File: src/rtl/calc_pkg.sv
// Shared definitions for the calculator datapath: converter FSM states,
// BCD digit width and the ALU control encodings used by the sequencer.
package calc_pkg;

  localparam int BCD_DIGIT_W = 4;

  typedef enum logic [1:0] {
    IDLE    = 2'd0,
    CONVERT = 2'd1,
    FINISH  = 2'd2
  } state_t;

  localparam logic [2:0] CTRL_ADD = 3'b000;
  localparam logic [2:0] CTRL_SUB = 3'b001;

endpackage

File: src/rtl/bcd_digit_adj.sv
// One double-dabble digit correction: add 3 when the digit is 5 or more, so
// the following left shift carries correctly into the next decimal digit.
module bcd_digit_adj
  import calc_pkg::*;
(
  input  logic [BCD_DIGIT_W-1:0] i_digit,
  output logic [BCD_DIGIT_W-1:0] o_digit
);

  always_comb begin
    o_digit = i_digit;
    if (i_digit >= BCD_DIGIT_W'(5)) begin
      o_digit = i_digit + BCD_DIGIT_W'(3);
    end
  end

endmodule

File: src/rtl/result_bcd_converter.sv
// Sequential double-dabble converter: signed ALU result to sign + packed BCD,
// one magnitude bit per clock, results held until the next conversion ends.
module result_bcd_converter
  import calc_pkg::*;
#(
  parameter int IN_W   = 32,
  parameter int DIGITS = 10
) (
  input  logic                          CLK,
  input  logic                          RESET,
  input  logic                          START,
  input  logic [IN_W-1:0]               VALUE,
  input  logic                          NEG_IN,
  output logic                          BUSY,
  output logic                          DONE,
  output logic                          SIGN,
  output logic [BCD_DIGIT_W*DIGITS-1:0] BCD,
  output logic                          OVERFLOW,
  output state_t                        o_dbg_state
);

  localparam int CNT_W = $clog2(IN_W + 1);
  localparam int BCD_W = BCD_DIGIT_W * DIGITS;

  // Handshake: START is accepted only in IDLE (VALUE/NEG_IN sampled on that
  // edge); BUSY is high for the IN_W shift cycles; DONE pulses for one cycle
  // when BCD/SIGN/OVERFLOW update, and those outputs then hold.

  state_t             r_state;
  state_t             w_next_state;
  logic [BCD_W-1:0]   r_work;
  logic [BCD_W-1:0]   w_adj;
  logic [IN_W-1:0]    r_mag;
  logic [CNT_W-1:0]   r_cnt;
  logic               r_sign_lat;
  logic               r_ovf_acc;
  logic [BCD_W-1:0]   r_bcd;
  logic               r_sign;
  logic               r_ovf;
  logic               r_done;
  logic               w_last;

  for (genvar g = 0; g < DIGITS; g++) begin : g_adj
    bcd_digit_adj u_adj (
      .i_digit(r_work[g*BCD_DIGIT_W +: BCD_DIGIT_W]),
      .o_digit(w_adj[g*BCD_DIGIT_W +: BCD_DIGIT_W])
    );
  end

  assign w_last = (r_cnt == CNT_W'(1));

  always_ff @(posedge CLK) begin
    if (RESET) begin
      r_state <= IDLE;
    end else begin
      r_state <= w_next_state;
    end
  end

  always_comb begin
    w_next_state = r_state;
    case (r_state)
      IDLE:    if (START) w_next_state = CONVERT;
      CONVERT: if (w_last) w_next_state = FINISH;
      FINISH:  w_next_state = IDLE;
      default: w_next_state = IDLE;
    endcase
  end

  always_comb begin
    BUSY        = (r_state == CONVERT);
    DONE        = r_done;
    SIGN        = r_sign;
    BCD         = r_bcd;
    OVERFLOW    = r_ovf;
    o_dbg_state = r_state;
  end

  always_ff @(posedge CLK) begin
    if (RESET) begin
      r_work     <= '0;
      r_mag      <= '0;
      r_cnt      <= '0;
      r_sign_lat <= 1'b0;
      r_ovf_acc  <= 1'b0;
      r_bcd      <= '0;
      r_sign     <= 1'b0;
      r_ovf      <= 1'b0;
      r_done     <= 1'b0;
    end else begin
      r_done <= (r_state == FINISH);
      case (r_state)
        IDLE: begin
          if (START) begin
            r_sign_lat <= NEG_IN;
            // The most negative input negates to itself, which read as
            // unsigned is exactly the required magnitude 2^(IN_W-1).
            r_mag      <= NEG_IN ? (~VALUE + IN_W'(1)) : VALUE;
            r_work     <= '0;
            r_ovf_acc  <= 1'b0;
            r_cnt      <= CNT_W'(IN_W);
          end
        end
        CONVERT: begin
          r_work    <= {w_adj[BCD_W-2:0], r_mag[IN_W-1]};
          r_mag     <= {r_mag[IN_W-2:0], 1'b0};
          r_ovf_acc <= r_ovf_acc | w_adj[BCD_W-1];
          r_cnt     <= r_cnt - CNT_W'(1);
        end
        FINISH: begin
          r_bcd  <= r_work;
          r_sign <= r_sign_lat;
          r_ovf  <= r_ovf_acc;
        end
        default: ;
      endcase
    end
  end

endmodule

File: config.mk
export PLATFORM = asap7
export DESIGN_NAME = result_bcd_converter
export DESIGN_NICKNAME = d
export VERILOG_FILES = /design/src/rtl/calc_pkg.sv /design/src/rtl/bcd_digit_adj.sv /design/src/rtl/result_bcd_converter.sv
export SDC_FILE = /design/constraint.sdc
export NUM_CORES = 1
export LEC_CHECK = 0
export BUFFER_PORTS_ARGS = -buffer_cell BUFx4_ASAP7_75t_R
export CORE_ASPECT_RATIO = 1.2
export CORE_MARGIN = 1.2
export CORE_UTILIZATION = 54
export CORNER = TC
export DETAILED_ROUTE_END_ITERATION = 6
export PLACE_DENSITY = 0.79
export RECOVER_POWER = 25
export SLEW_MARGIN = 0
export SYNTH_ARGS = -nofsm -noshare
export SYNTH_HDL_FRONTEND = slang
export SYNTH_SLANG_ARGS = --single-unit
File: constraint.sdc
# times in ps, capacitances in fF
create_clock -name CLK -period 230 [get_ports CLK]
set_input_delay 34.5 -clock CLK [delete_from_list [all_inputs] [get_ports CLK]]
set_output_delay 34.5 -clock CLK [all_outputs]
set_load 1 [all_outputs]
==> out/metrics.cfg, run 1 <==
[timing]
setup_viol = 43
finalHoldViolCount = 0
finalClockSkew_ps = 6.33
timing.fmax_mhz = 4050
period_needed_ps = 247
worst_slew_pin_slew_ps = 85.3
fin_tns_setup_ps = -184
rsz0062_at_grt = true
fin_crit_sh_pct = 107
slew_headroom_pct = 73.3
drv_slew = 0
setup_ws_ps = -16.8

[clock_network]
cts_buffer_depth = 2
cts.clk_slew.worst_paths_ps = 16
cts.root.buffer_cell = BUFx4
tritoncts = done
clkLatencyLatePin_ps = 85
numCtsBuffers = 17
cts.sinks = 125
htreeDepth = 4

[synthesis]
syn_avg_cell_area_um2 = 0.132
syn_inst = 732
ys_ff_latch = 125
async_flop_share_pct = 0
synthTopCellsByArea = DFFHQNx1 38%, OA211x2 6.8%, AO21x1 5.4%, AO32x1 5.3%, NAND2x1 5.1%
yosys.area.top_type_share_pct = 37.8
syn_nets = 768
synth_area_um2 = 96.5
yosys_warnings = 1
ys_types = 28
synth-main-ff-cell = DFFHQNx1
synth_most_common_cell = DFFHQNx1
yosys.area.top_type = DFFHQNx1
synth-seq-area-share_pct = 37.8
synthTopCellsByCount = 125 x DFFHQNx1, 89 x INVx1, 63 x BUFx2

[pwr]
power.total_mw = 1.82
swShare_pct = 24.2
pwr-share-seq_pct = 39.5
p_switching_mw = 0.441
internal_power_mw = 1.38
leakage_nw = 123
power_frac_comb_pct = 15.0
power_frac_clock_pct = 45.5
vdd_drop_max_mv = 6.84
power.density_mw_per_mm2 = 15100

[floorplanning]
start_util_pct = 55.5
io_pins = 82
fp-row-count = 53
core_area_um2 = 174
die_y_um = 17.0
die_x_um = 14.6
die-area_um2 = 249

[critical_path]
critPathArrivalTime_ps = 212
worstSetupPathType = flop to output port
start_kind = flop
required_ps = 196
slowest_stage = DFFHQNx1
worstPathMaxFanout = 3
crit_chain = BUFx3 > NAND2x2 > INVx4 > BUFx6f
critPathMaxStageDelay_ps = 57
r2r_end = r_mag[30]$_SDFFE_PP0P_
end_kind = output port
r2r_cells = 6
rr_startpoint = o_dbg_state[1]$_SDFFE_PP0P_
crit_buf_inv = 3
ff2ff_setup_slack_ps = -12
crit_family = flip-flops

[grt]
grt_pass1_wl_mm = 3.38
grt_start_max_net_pins = 63
grt.total_usage_pct = 10.3
grt_pass1_vias = 7048
grt_overflow = 0

[cells_and_area]
finalInstanceArea_um2 = 121
regArea_um2 = 36.5
multi_input_comb_area_um2 = 51.8
stdcell_count = 995
fillers = 774
n_antenna_cell = 0
fin_nets = 912
syn2layout_area_growth_pct = 25.6
layout-drive-gt1-share_pct = 42.4
fin_util_pct = 69.7

[drt]
top_layer = M5
m2_length_um = 690
wl_mm = 2.09
wl_m4_um = 210
firstDrtPassIters = 4
wl_per_cell_um = 2.10
viasPerCell = 7.52
num_vias = 7484
ant_nets = 0
drc_errors = 0
wl_m3_mm = 1.15
drtIter0Drc = 174

[job]
maxCapViolCount = 0

[worst_hold_path]
worstHoldStart = VALUE[28]
holdCritPathClass = input port to flop
whs_endpoint = r_mag[28]$_SDFFE_PP0P_
whs_path_depth = 3

[placement]
routabilityCongestion = 0.565
place_area_um2 = 111
port_buffers = 81
dp_hpwl_mm = 1.49
dp_cells = 942

[status]
violations = setup timing
status = finished, violations left

[metrics by stage]
step / setup WS, ps / hold WS [ps]
2_1_floorplan: -19.2 / 44.9
3_3_place_gp: -40.5 / 50.8
3_5_place_dp: -42.2 / 51.3
4_1_cts: -15.9 / 1.73
5_1_grt: -23.5 / 2.49
6_report: -16.8 / 6.14
[state kept, by name, summed over array words and instances (netlist names)]
| name | count |
|---|---|
| BCD | 40 |
| r_ovf_acc | 1 |
| r_work | 40 |
| SIGN | 1 |
| r_cnt | 6 |
| o_dbg_state | 2 |
| r_mag | 32 |
| DONE | 1 |
| OVERFLOW | 1 |
| r_sign_lat | 1 |
[area by class of cell]
| class | count | share of cell area, % |
|---|---|---|
| clock buffers | 25 | 4.75 |
| clock inverters | 7 | 0.529 |
| inverters | 89 | 3.31 |
| multi-input cells | 454 | 42.7 |
| flip-flops and latches | 125 | 30.1 |
| well taps | 106 | 2.55 |
| repair buffers | 189 | 16.1 |
[layout by cell type (no fill, tap or decap), drive strengths merged, types with 4 or more instances in the layout]
cell and count:
AO32 44, OR5 8, OAI21 22, DFFHQN 125, INV 96, XNOR2 29, OR3 25, OA211 56
OR4 17, OA31 9, AOI21 7, AND3 7, AO21 60, BUF 214, OR2 4, AO221 12
OA21 26, OAI22 30, AND2 9, NOR2 10, NAND2 56, XOR2 8, AND4 9
[kinds of logic (layout without fill, tap and decap cells)]
family | count (synthesis) | in the layout | synth area share (%)
compound gates | 272 | 272 | 33.3
simple gates | 145 | 145 | 13.8
flops | 125 | 125 | 37.8
buf+inv | 153 | 310 | 8.95
xor+xnor | 37 | 37 | 6.15
[tightest hold or removal path, cell delays in order]
cell and delay (ps):
BUFx4 21, XOR2x2 26, AO32x1 22
[routing by layer]
metal  up-vias  global-route usage [%]
M4          50                    3.29
M2        4030                    20.8
M1        2935                       -
M6           0                       0
M5           0                    2.02
M3         469                    23.7
M7           -                       0
[how the worst max path moves through the flow]
| stage | startpoint | endpoint | slack [ps] | depth (start not counted) |
|---|---|---|---|---|
| after detailed placement | VALUE[7] | r_mag[26]$_SDFFE_PP0P_ | -42 | 7 |
| final | o_dbg_state[1]$_SDFFE_PP0P_ | BUSY | -17 | 4 |
| after CTS | o_dbg_state[0]$_SDFFE_PP0P_ | BUSY | -16 | 4 |
| after floorplan | VALUE[7] | r_mag[22]$_SDFFE_PP0P_ | -19 | 6 |
| after global placement | VALUE[7] | r_mag[26]$_SDFFE_PP0P_ | -41 | 7 |
| after global routing | o_dbg_state[1]$_SDFFE_PP0P_ | BUSY | -23 | 4 |
[power by group through the flow]
stage	registers [mW]	clock network (mW)	logic, mW
6_report	0.720	0.831	0.274
5_1_grt	0.721	0.855	0.284
4_1_cts	0.720	0.834	0.267
3_5_place_dp	0.740	0	0.251
3_3_place_gp	0.739	0	0.247
2_1_floorplan	0.736	0	0.177
[what timing repair did]
action,in CTS,in global routing
hold buffers,1,1
cloned,1,3
setup endpoints to repair,78,68
gates resized for setup,37,18
hold endpoints to repair,1,1
setup buffers,13,2
pin swaps,3,3
Note: power is estimated with default switching activity, not from simulation.
==> run 2, diff against run 1 <==
--- a/config.mk
+++ b/config.mk
@@ -7,7 +7,7 @@
 export LEC_CHECK = 0
 export BUFFER_PORTS_ARGS = -buffer_cell BUFx4_ASAP7_75t_R
 export CORE_ASPECT_RATIO = 1.2
-export CORE_MARGIN = 1.2
+export CORE_MARGIN = 1
 export CORE_UTILIZATION = 54
 export CORNER = TC
 export DETAILED_ROUTE_END_ITERATION = 6
==> run 2 against run 1 <==
The flow still finishes with violations (setup timing). Critical path type is now flop to flop. Sequential share of layout area rose by 0.39 points. Sequential power is essentially flat. Final area decreased by 1.2%. Largest power group is now sequential cells. Critical endpoint is now r_cnt[3]$_SDFFE_PP0P_. Maximum frequency is 2.3% lower.
==> out/metrics.cfg, run 2 (synthesized netlist as in run 1, its figures left out) <==
[pwr]
swShare_pct = 24.3  ; was 24.2%
power.density_mw_per_mm2 = 13900  ; was 15100 mW/mm²
vdd_drop_max_mv = 4.99  ; was 6.84 mV
pwr-share-seq_pct = 43.2  ; was 39.5%
power.total_mw = 1.67  ; was 1.82 mW
power_frac_comb_pct = 16.3  ; was 15.0%
internal_power_mw = 1.26  ; was 1.38 mW
power_frac_clock_pct = 40.5  ; was 45.5%
leakage_nw = 121  ; was 123 nW
p_switching_mw = 0.406  ; was 0.441 mW

[placement]
place_area_um2 = 111  ; about the same
port_buffers = 81  ; unchanged
routabilityCongestion = 0.552  ; was 0.565
dp_hpwl_mm = 1.43  ; was 1.49 mm

[timing]
slew_headroom_pct = 71.5  ; was 73.3%
fin_crit_sh_pct = 110  ; was 107%
worst_slew_pin_slew_ps = 91.1  ; was 85.3 ps
setup_viol = 79  ; was 43
setup_ws_ps = -22.6  ; was -16.8 ps
drv_slew = 0  ; unchanged
period_needed_ps = 253  ; was 247 ps
rsz0062_at_grt = true  ; unchanged
finalClockSkew_ps = 5.56  ; was 6.33 ps
timing.fmax_mhz = 3960  ; was 4050 MHz
finalHoldViolCount = 0  ; unchanged
whs_ps = 8.44  ; was 6.14 ps

[clock_network]
htreeDepth = 4  ; unchanged
numCtsBuffers = 17  ; unchanged
clkLatencyLatePin_ps = 83  ; was 85 ps
tritoncts = done  ; unchanged
cts.sinks = 125  ; unchanged
cts_buffer_depth = 2  ; unchanged
cts.clk_slew.worst_paths_ps = 13  ; was 16 ps
cts.root.buffer_cell = BUFx4  ; unchanged

[critical_path]
crit_family = compound AO/OA/AOI/OAI gates  ; was flip-flops
required_ps = 299  ; was 196 ps
slowest_stage = DFFHQNx2  ; was DFFHQNx1
critPathArrivalTime_ps = 322  ; was 212 ps
crit_chain = BUFx3 > BUFx3 > AO211x2 > BUFx4f > OA211x2 > AOI21x1  ; was BUFx3 > NAND2x2 > INVx4 > BUFx6f
end_kind = flop  ; was output port
start_kind = flop  ; unchanged
critPathMaxStageDelay_ps = 76  ; was 57 ps
worstSetupPathType = flop to flop  ; was flop to output port
crit_buf_inv = 3  ; unchanged
worstPathMaxFanout = 12  ; was 3
path_common_cell = BUFx3

[cells_and_area]
fillers = 814  ; was 774
fin_nets = 909  ; was 912
finalInstanceArea_um2 = 120  ; was 121 µm²
final_common_cell = DFFHQNx1  ; unchanged
layout-drive-gt1-share_pct = 42.0  ; was 42.4%
syn2layout_area_growth_pct = 24.1  ; was 25.6%
n_antenna_cell = 0  ; unchanged
most-common-layout-cells = 124 x DFFHQNx1, 85 x INVx1, 80 x BUFx4, 80 x BUFx3, 58 x AO21x1  ; was 125 x DFFHQNx1, 85 x INVx1, 80 x BUFx3, 79 x BUFx4, 58 x AO21x1

[grt]
grt_overflow = 0  ; unchanged
grt_start_max_net_pins = 41  ; was 63
grt_pass1_wl_mm = 3.23  ; was 3.38 mm
grt_pass1_vias = 6864  ; was 7048
grt.total_usage_pct = 10.3  ; about the same

[job]
maxCapViolCount = 0  ; unchanged

[drt]
ant_nets = 0  ; unchanged
wl_mm = 2.03  ; was 2.09 mm
wl_per_cell_um = 2.05  ; was 2.10 µm
drc_errors = 0  ; unchanged
drtIter0Drc = 209  ; was 174
firstDrtPassIters = 4  ; unchanged
viasPerCell = 7.59  ; was 7.52
num_vias = 7512  ; was 7484

[worst_hold_path]
holdCritPathClass = input port to flop  ; unchanged

[status]
violations = setup timing  ; unchanged
status = finished, violations left  ; unchanged

[floorplanning]
start_util_pct = 55.5  ; unchanged
core_area_um2 = 174  ; unchanged
io_pins = 82  ; unchanged
die_x_um = 14.2  ; was 14.6 µm
die-area_um2 = 236  ; was 249 µm²
die_y_um = 16.6  ; was 17.0 µm
fp-row-count = 53  ; unchanged

run 2: cell count changes in the layout (fill, tap and decap cells not counted), sizes merged:
cell / delta
BUF: -3
INV: -4
AND2: +2
run 2: worst reg2reg max path, stage delays in order, from the launching register on:
cell and delay (ps):
DFFHQNx2 76, BUFx3 30, BUFx3 20, AO211x2 29
BUFx4f 30, OA211x2 44, AOI21x1 13
run 2: path summary, 6_finish.rpt:
path / startpoint / end / slack (ps) / cells after the start
setup reg to reg: o_dbg_state[1]$_SDFFE_PP0P_ / r_cnt[3]$_SDFFE_PP0P_ / -23 / 6
hold / removal: VALUE[31] / r_mag[31]$_SDFFE_PP0P_ / 8 / 4
setup / recovery: o_dbg_state[1]$_SDFFE_PP0P_ / r_cnt[3]$_SDFFE_PP0P_ / -23 / 6
hold reg to reg: r_mag[11]$_SDFFE_PP0P_ / r_mag[11]$_SDFFE_PP0P_ / 51 / 1
run 2: timing repair:
| item | in CTS | in global routing |
|---|---|---|
| setup endpoints to repair | 67 | 92 |
| resized for setup | 30 | 11 |
| setup buffers | 9 | 5 |
| pin swaps | 4 | 1 |
| cloned | 3 | 5 |
| hold buffers | 1 | 1 |
| endpoints found under the hold margin | 1 | 1 |
run 2: layer usage:
layer,share of wire [%],GRT usage (%),wire [µm],vias up
M4,10,2.65,202,42
M7,0,0,0,-
M6,0,0,0,0
M1,-,-,-,2929
M3,55,22.8,1110,486
M2,34,22.2,680,4055
M5,1.5,2.14,31,0
run 2: final cells by class:
class | instances | area [µm²] | area share [%]
clock inverters | 3 | 0.248 | 0.207
inverters | 89 | 4.01 | 3.35
repair buffers | 184 | 19.1 | 15.9
well taps | 106 | 3.09 | 2.58
clock buffers | 27 | 4.80 | 4.01
flip-flops and latches | 125 | 36.5 | 30.5
multi-input cells | 456 | 52.1 | 43.5
run 2: metrics by stage:
stage | cells | util [%] | worst slack [ps] | TNS, ps
final | 990 | 68.9 | -22.6 | -976
after global routing | 990 | 68.9 | -27.8 | -1508
after CTS | 979 | 68.0 | -20.9 | -689
after detailed placement | 936 | 63.8 | -45.1 | -1141
after global placement | 936 | 63.8 | -41.7 | -978
after floorplan | 732 | - | -19.2 | -145
run 2: power by group through the flow:
stage,Sequential [mW],Combinational (mW),Clock [mW]
after floorplan,0.736,0.177,0
after global placement,0.739,0.244,0
after detailed placement,0.740,0.248,0
after CTS,0.721,0.262,0.678
after global routing,0.723,0.283,0.699
final,0.721,0.272,0.676
==> run 3, diff against run 2 <==
==> constraint.sdc (replaced) <==
# times in ps, capacitances in fF
create_clock -name CLK -period 210 [get_ports CLK]
set_input_delay 31.5 -clock CLK [delete_from_list [all_inputs] [get_ports CLK]]
set_output_delay 31.5 -clock CLK [all_outputs]
set_load 1 [all_outputs]
==> run 3 against run 2 <==
The flow still finishes with violations (setup timing). Total power grew 19%. Sequential power grew 9.4%. Combinational power grew 26%. Maximum frequency shrank 3.2%. Non-clock buffer count grew 55. Clock skew grew 2.8 ps. Global-route usage grew 1.7 points. Critical path type unchanged. Largest cell class unchanged.
==> out/metrics.cfg, run 3 (synthesized netlist as in run 1, its figures left out) <==
[floorplanning]
die_x_um = 14.2  ; unchanged
die-area_um2 = 236  ; unchanged
io_pins = 82  ; unchanged
fp-row-count = 53  ; unchanged
die_y_um = 16.6  ; unchanged
start_util_pct = 55.5  ; unchanged
core_area_um2 = 174  ; unchanged

[pwr]
pwr-share-seq_pct = 39.9  ; was 43.2%
leakage_nw = 141  ; was 121 nW
power_frac_comb_pct = 17.3  ; was 16.3%
p_switching_mw = 0.483  ; was 0.406 mW
swShare_pct = 24.4  ; was 24.3%
internal_power_mw = 1.49  ; was 1.26 mW
vdd_drop_max_mv = 5.75  ; was 4.99 mV
power_frac_clock_pct = 42.8  ; was 40.5%
power.density_mw_per_mm2 = 15300  ; was 13900 mW/mm²

[critical_path]
crit_end = r_cnt[3]$_SDFFE_PP0P_  ; unchanged
slowest_stage = DFFHQNx1  ; was DFFHQNx2
crit_buf_inv = 4  ; was 3
r2r_end = r_cnt[3]$_SDFFE_PP0P_  ; unchanged
required_ps = 276  ; was 299 ps
crit_family = buffers and inverters  ; was compound AO/OA/AOI/OAI gates
worstSetupPathType = flop to flop  ; unchanged
ff2ff_setup_slack_ps = -51  ; was -23 ps
rr_startpoint = o_dbg_state[0]$_SDFFE_PP0P_  ; was o_dbg_state[1]$_SDFFE_PP0P_
end_kind = flop  ; unchanged
setup.worst_path.start = o_dbg_state[0]$_SDFFE_PP0P_  ; was o_dbg_state[1]$_SDFFE_PP0P_
worst-path-stages = 7  ; was 6
worstPathMaxFanout = 8  ; was 12
crit_chain = INVx2 > BUFx3 > BUFx3 > AO211x2 > BUFx6f > OA211x2 > AOI21x1  ; was BUFx3 > BUFx3 > AO211x2 > BUFx4f > OA211x2 > AOI21x1
start_kind = flop  ; unchanged
path_common_cell = BUFx3  ; unchanged
critPathMaxStageDelay_ps = 58  ; was 76 ps
critPathArrivalTime_ps = 327  ; was 322 ps
r2r_cells = 7  ; was 6

[clock_network]
cts.root.buffer_cell = BUFx4  ; unchanged
tritoncts = done  ; unchanged
cts.sinks = 125  ; unchanged
clkLatencyLatePin_ps = 86  ; was 83 ps
htreeDepth = 4  ; unchanged
numCtsBuffers = 17  ; unchanged
cts_buffer_depth = 2  ; unchanged
cts.clk_slew.worst_paths_ps = 14  ; was 13 ps

[timing]
setup_viol = 113  ; was 79
setup_ws_ps = -50.9  ; was -22.6 ps
period_needed_ps = 261  ; was 253 ps
rsz0062_at_grt = true  ; unchanged
fin_crit_sh_pct = 124  ; was 110%
whs_ps = 3.60  ; was 8.44 ps
drv_slew = 0  ; unchanged
slew_headroom_pct = 72.8  ; was 71.5%
worst_slew_pin_slew_ps = 86.9  ; was 91.1 ps
finalHoldViolCount = 0  ; unchanged
finalClockSkew_ps = 8.32  ; was 5.56 ps
timing.fmax_mhz = 3830  ; was 3960 MHz

[grt]
grt_pass1_vias = 7387  ; was 6864
grt_overflow = 0  ; unchanged
grt_pass1_wl_mm = 3.66  ; was 3.23 mm
grt_start_max_net_pins = 32  ; was 41
grt.total_usage_pct = 12.0  ; was 10.3%

[cells_and_area]
final_common_cell = DFFHQNx1  ; unchanged
most-common-layout-cells = 125 x DFFHQNx1, 106 x BUFx3, 83 x INVx1, 58 x AO21x1, 56 x OA211x2  ; was 124 x DFFHQNx1, 85 x INVx1, 80 x BUFx4, 80 x BUFx3, 58 x AO21x1
finalInstanceArea_um2 = 130  ; was 120 µm²
syn2layout_area_growth_pct = 34.3  ; was 24.1%
layout-drive-gt1-share_pct = 47.1  ; was 42.0%
fin_nets = 966  ; was 909
n_antenna_cell = 0  ; unchanged

[job]
maxCapViolCount = 0  ; unchanged

[worst_hold_path]
holdCritPathClass = input port to flop  ; unchanged

[placement]
routabilityCongestion = 0.576  ; was 0.552
place_area_um2 = 114  ; was 111 µm²
dp_hpwl_mm = 1.51  ; was 1.43 mm
port_buffers = 81  ; unchanged

[status]
violations = setup timing  ; unchanged
status = finished, violations left  ; unchanged

[drt]
ant_nets = 0  ; unchanged
num_vias = 8103  ; was 7512
wl_mm = 2.43  ; was 2.03 mm
firstDrtPassIters = 4  ; unchanged
viasPerCell = 7.72  ; was 7.59
drtIter0Drc = 214  ; was 209
drc_errors = 0  ; unchanged
wl_per_cell_um = 2.32  ; was 2.05 µm

run 3: changes by cell type in the layout (fill, tap and decap cells not counted), moves of 4 or more:
cell     previous run  this run
NAND2x2             1        12
BUFx3              80       106
BUFx4              80        46
NAND2x1            55        44
INVx2               1         5
BUFx6f             15        37
BUFx12f             5        13
BUFx4f              4        38
run 3: how the worst min path moves through the flow:
stage	from	to	slack (ps)	depth (start not counted)
2_1_floorplan	VALUE[0]	r_mag[0]$_SDFFE_PP0P_	42	1
3_5_place_dp	r_mag[2]$_SDFFE_PP0P_	r_mag[2]$_SDFFE_PP0P_	51	1
6_report	VALUE[28]	r_mag[28]$_SDFFE_PP0P_	4	3
4_1_cts	VALUE[0]	r_mag[0]$_SDFFE_PP0P_	0.7	3
5_1_grt	VALUE[28]	r_mag[28]$_SDFFE_PP0P_	0.4	3
3_3_place_gp	r_mag[11]$_SDFFE_PP0P_	r_mag[11]$_SDFFE_PP0P_	51	1
run 3: per-layer routing:
layer  track usage [%]  routed length (µm)  vias up
M1                   -                   -     3049
M2                23.7                 735     4316
M3                27.4                1370      648
M4                3.30                 264       90
M5                3.21                  64        0
M6                   0                   0        0
M7                   0                   0        -
run 3: final cells by class:
cell class / instances / area (µm²)
multi-input combinational: 458 / 53.2
fill: 703 / 44.3
sequential: 125 / 36.5
timing repair buffer: 239 / 27.0
clock buffer: 27 / 5.48
inverter: 89 / 4.01
tap: 106 / 3.09
clock inverter: 5 / 0.394
run 3: power groups by stage:
stage / logic, mW / registers, mW / clock network [mW]
after floorplan: 0.200 / 0.807 / 0
after global placement: 0.285 / 0.809 / 0
after detailed placement: 0.289 / 0.810 / 0
after CTS: 0.326 / 0.789 / 0.842
after global routing: 0.353 / 0.790 / 0.868
final: 0.342 / 0.789 / 0.847
run 3: metrics by stage:
step	util [%]	std cells	setup TNS, ps	power [mW]	setup slack (ps)
after floorplan	-	732	-1149	1.01	-36.2
after global placement	65.3	958	-2300	1.09	-55.7
after detailed placement	65.3	958	-2561	1.10	-61.3
after CTS	72.0	1020	-2805	1.96	-50.2
after global routing	74.5	1049	-4106	2.01	-58.1
final	74.5	1049	-3380	1.98	-50.9
run 3: repair_timing:
action | in CTS | in global routing
hold endpoints to repair | 1 | 2
hold buffers | 1 | 2
gates resized for setup | 71 | 66
gates cloned | 13 | 4
endpoints found under the setup margin | 113 | 163
pin swaps | 24 | 21
setup buffers | 16 | 28
run 3: worst reg2reg max path: stages (launching register included):
cell	delay, ps
DFFHQNx1	58
INVx2	14
BUFx3	24
BUFx3	26
AO211x2	34
BUFx6f	29
OA211x2	48
AOI21x1	14
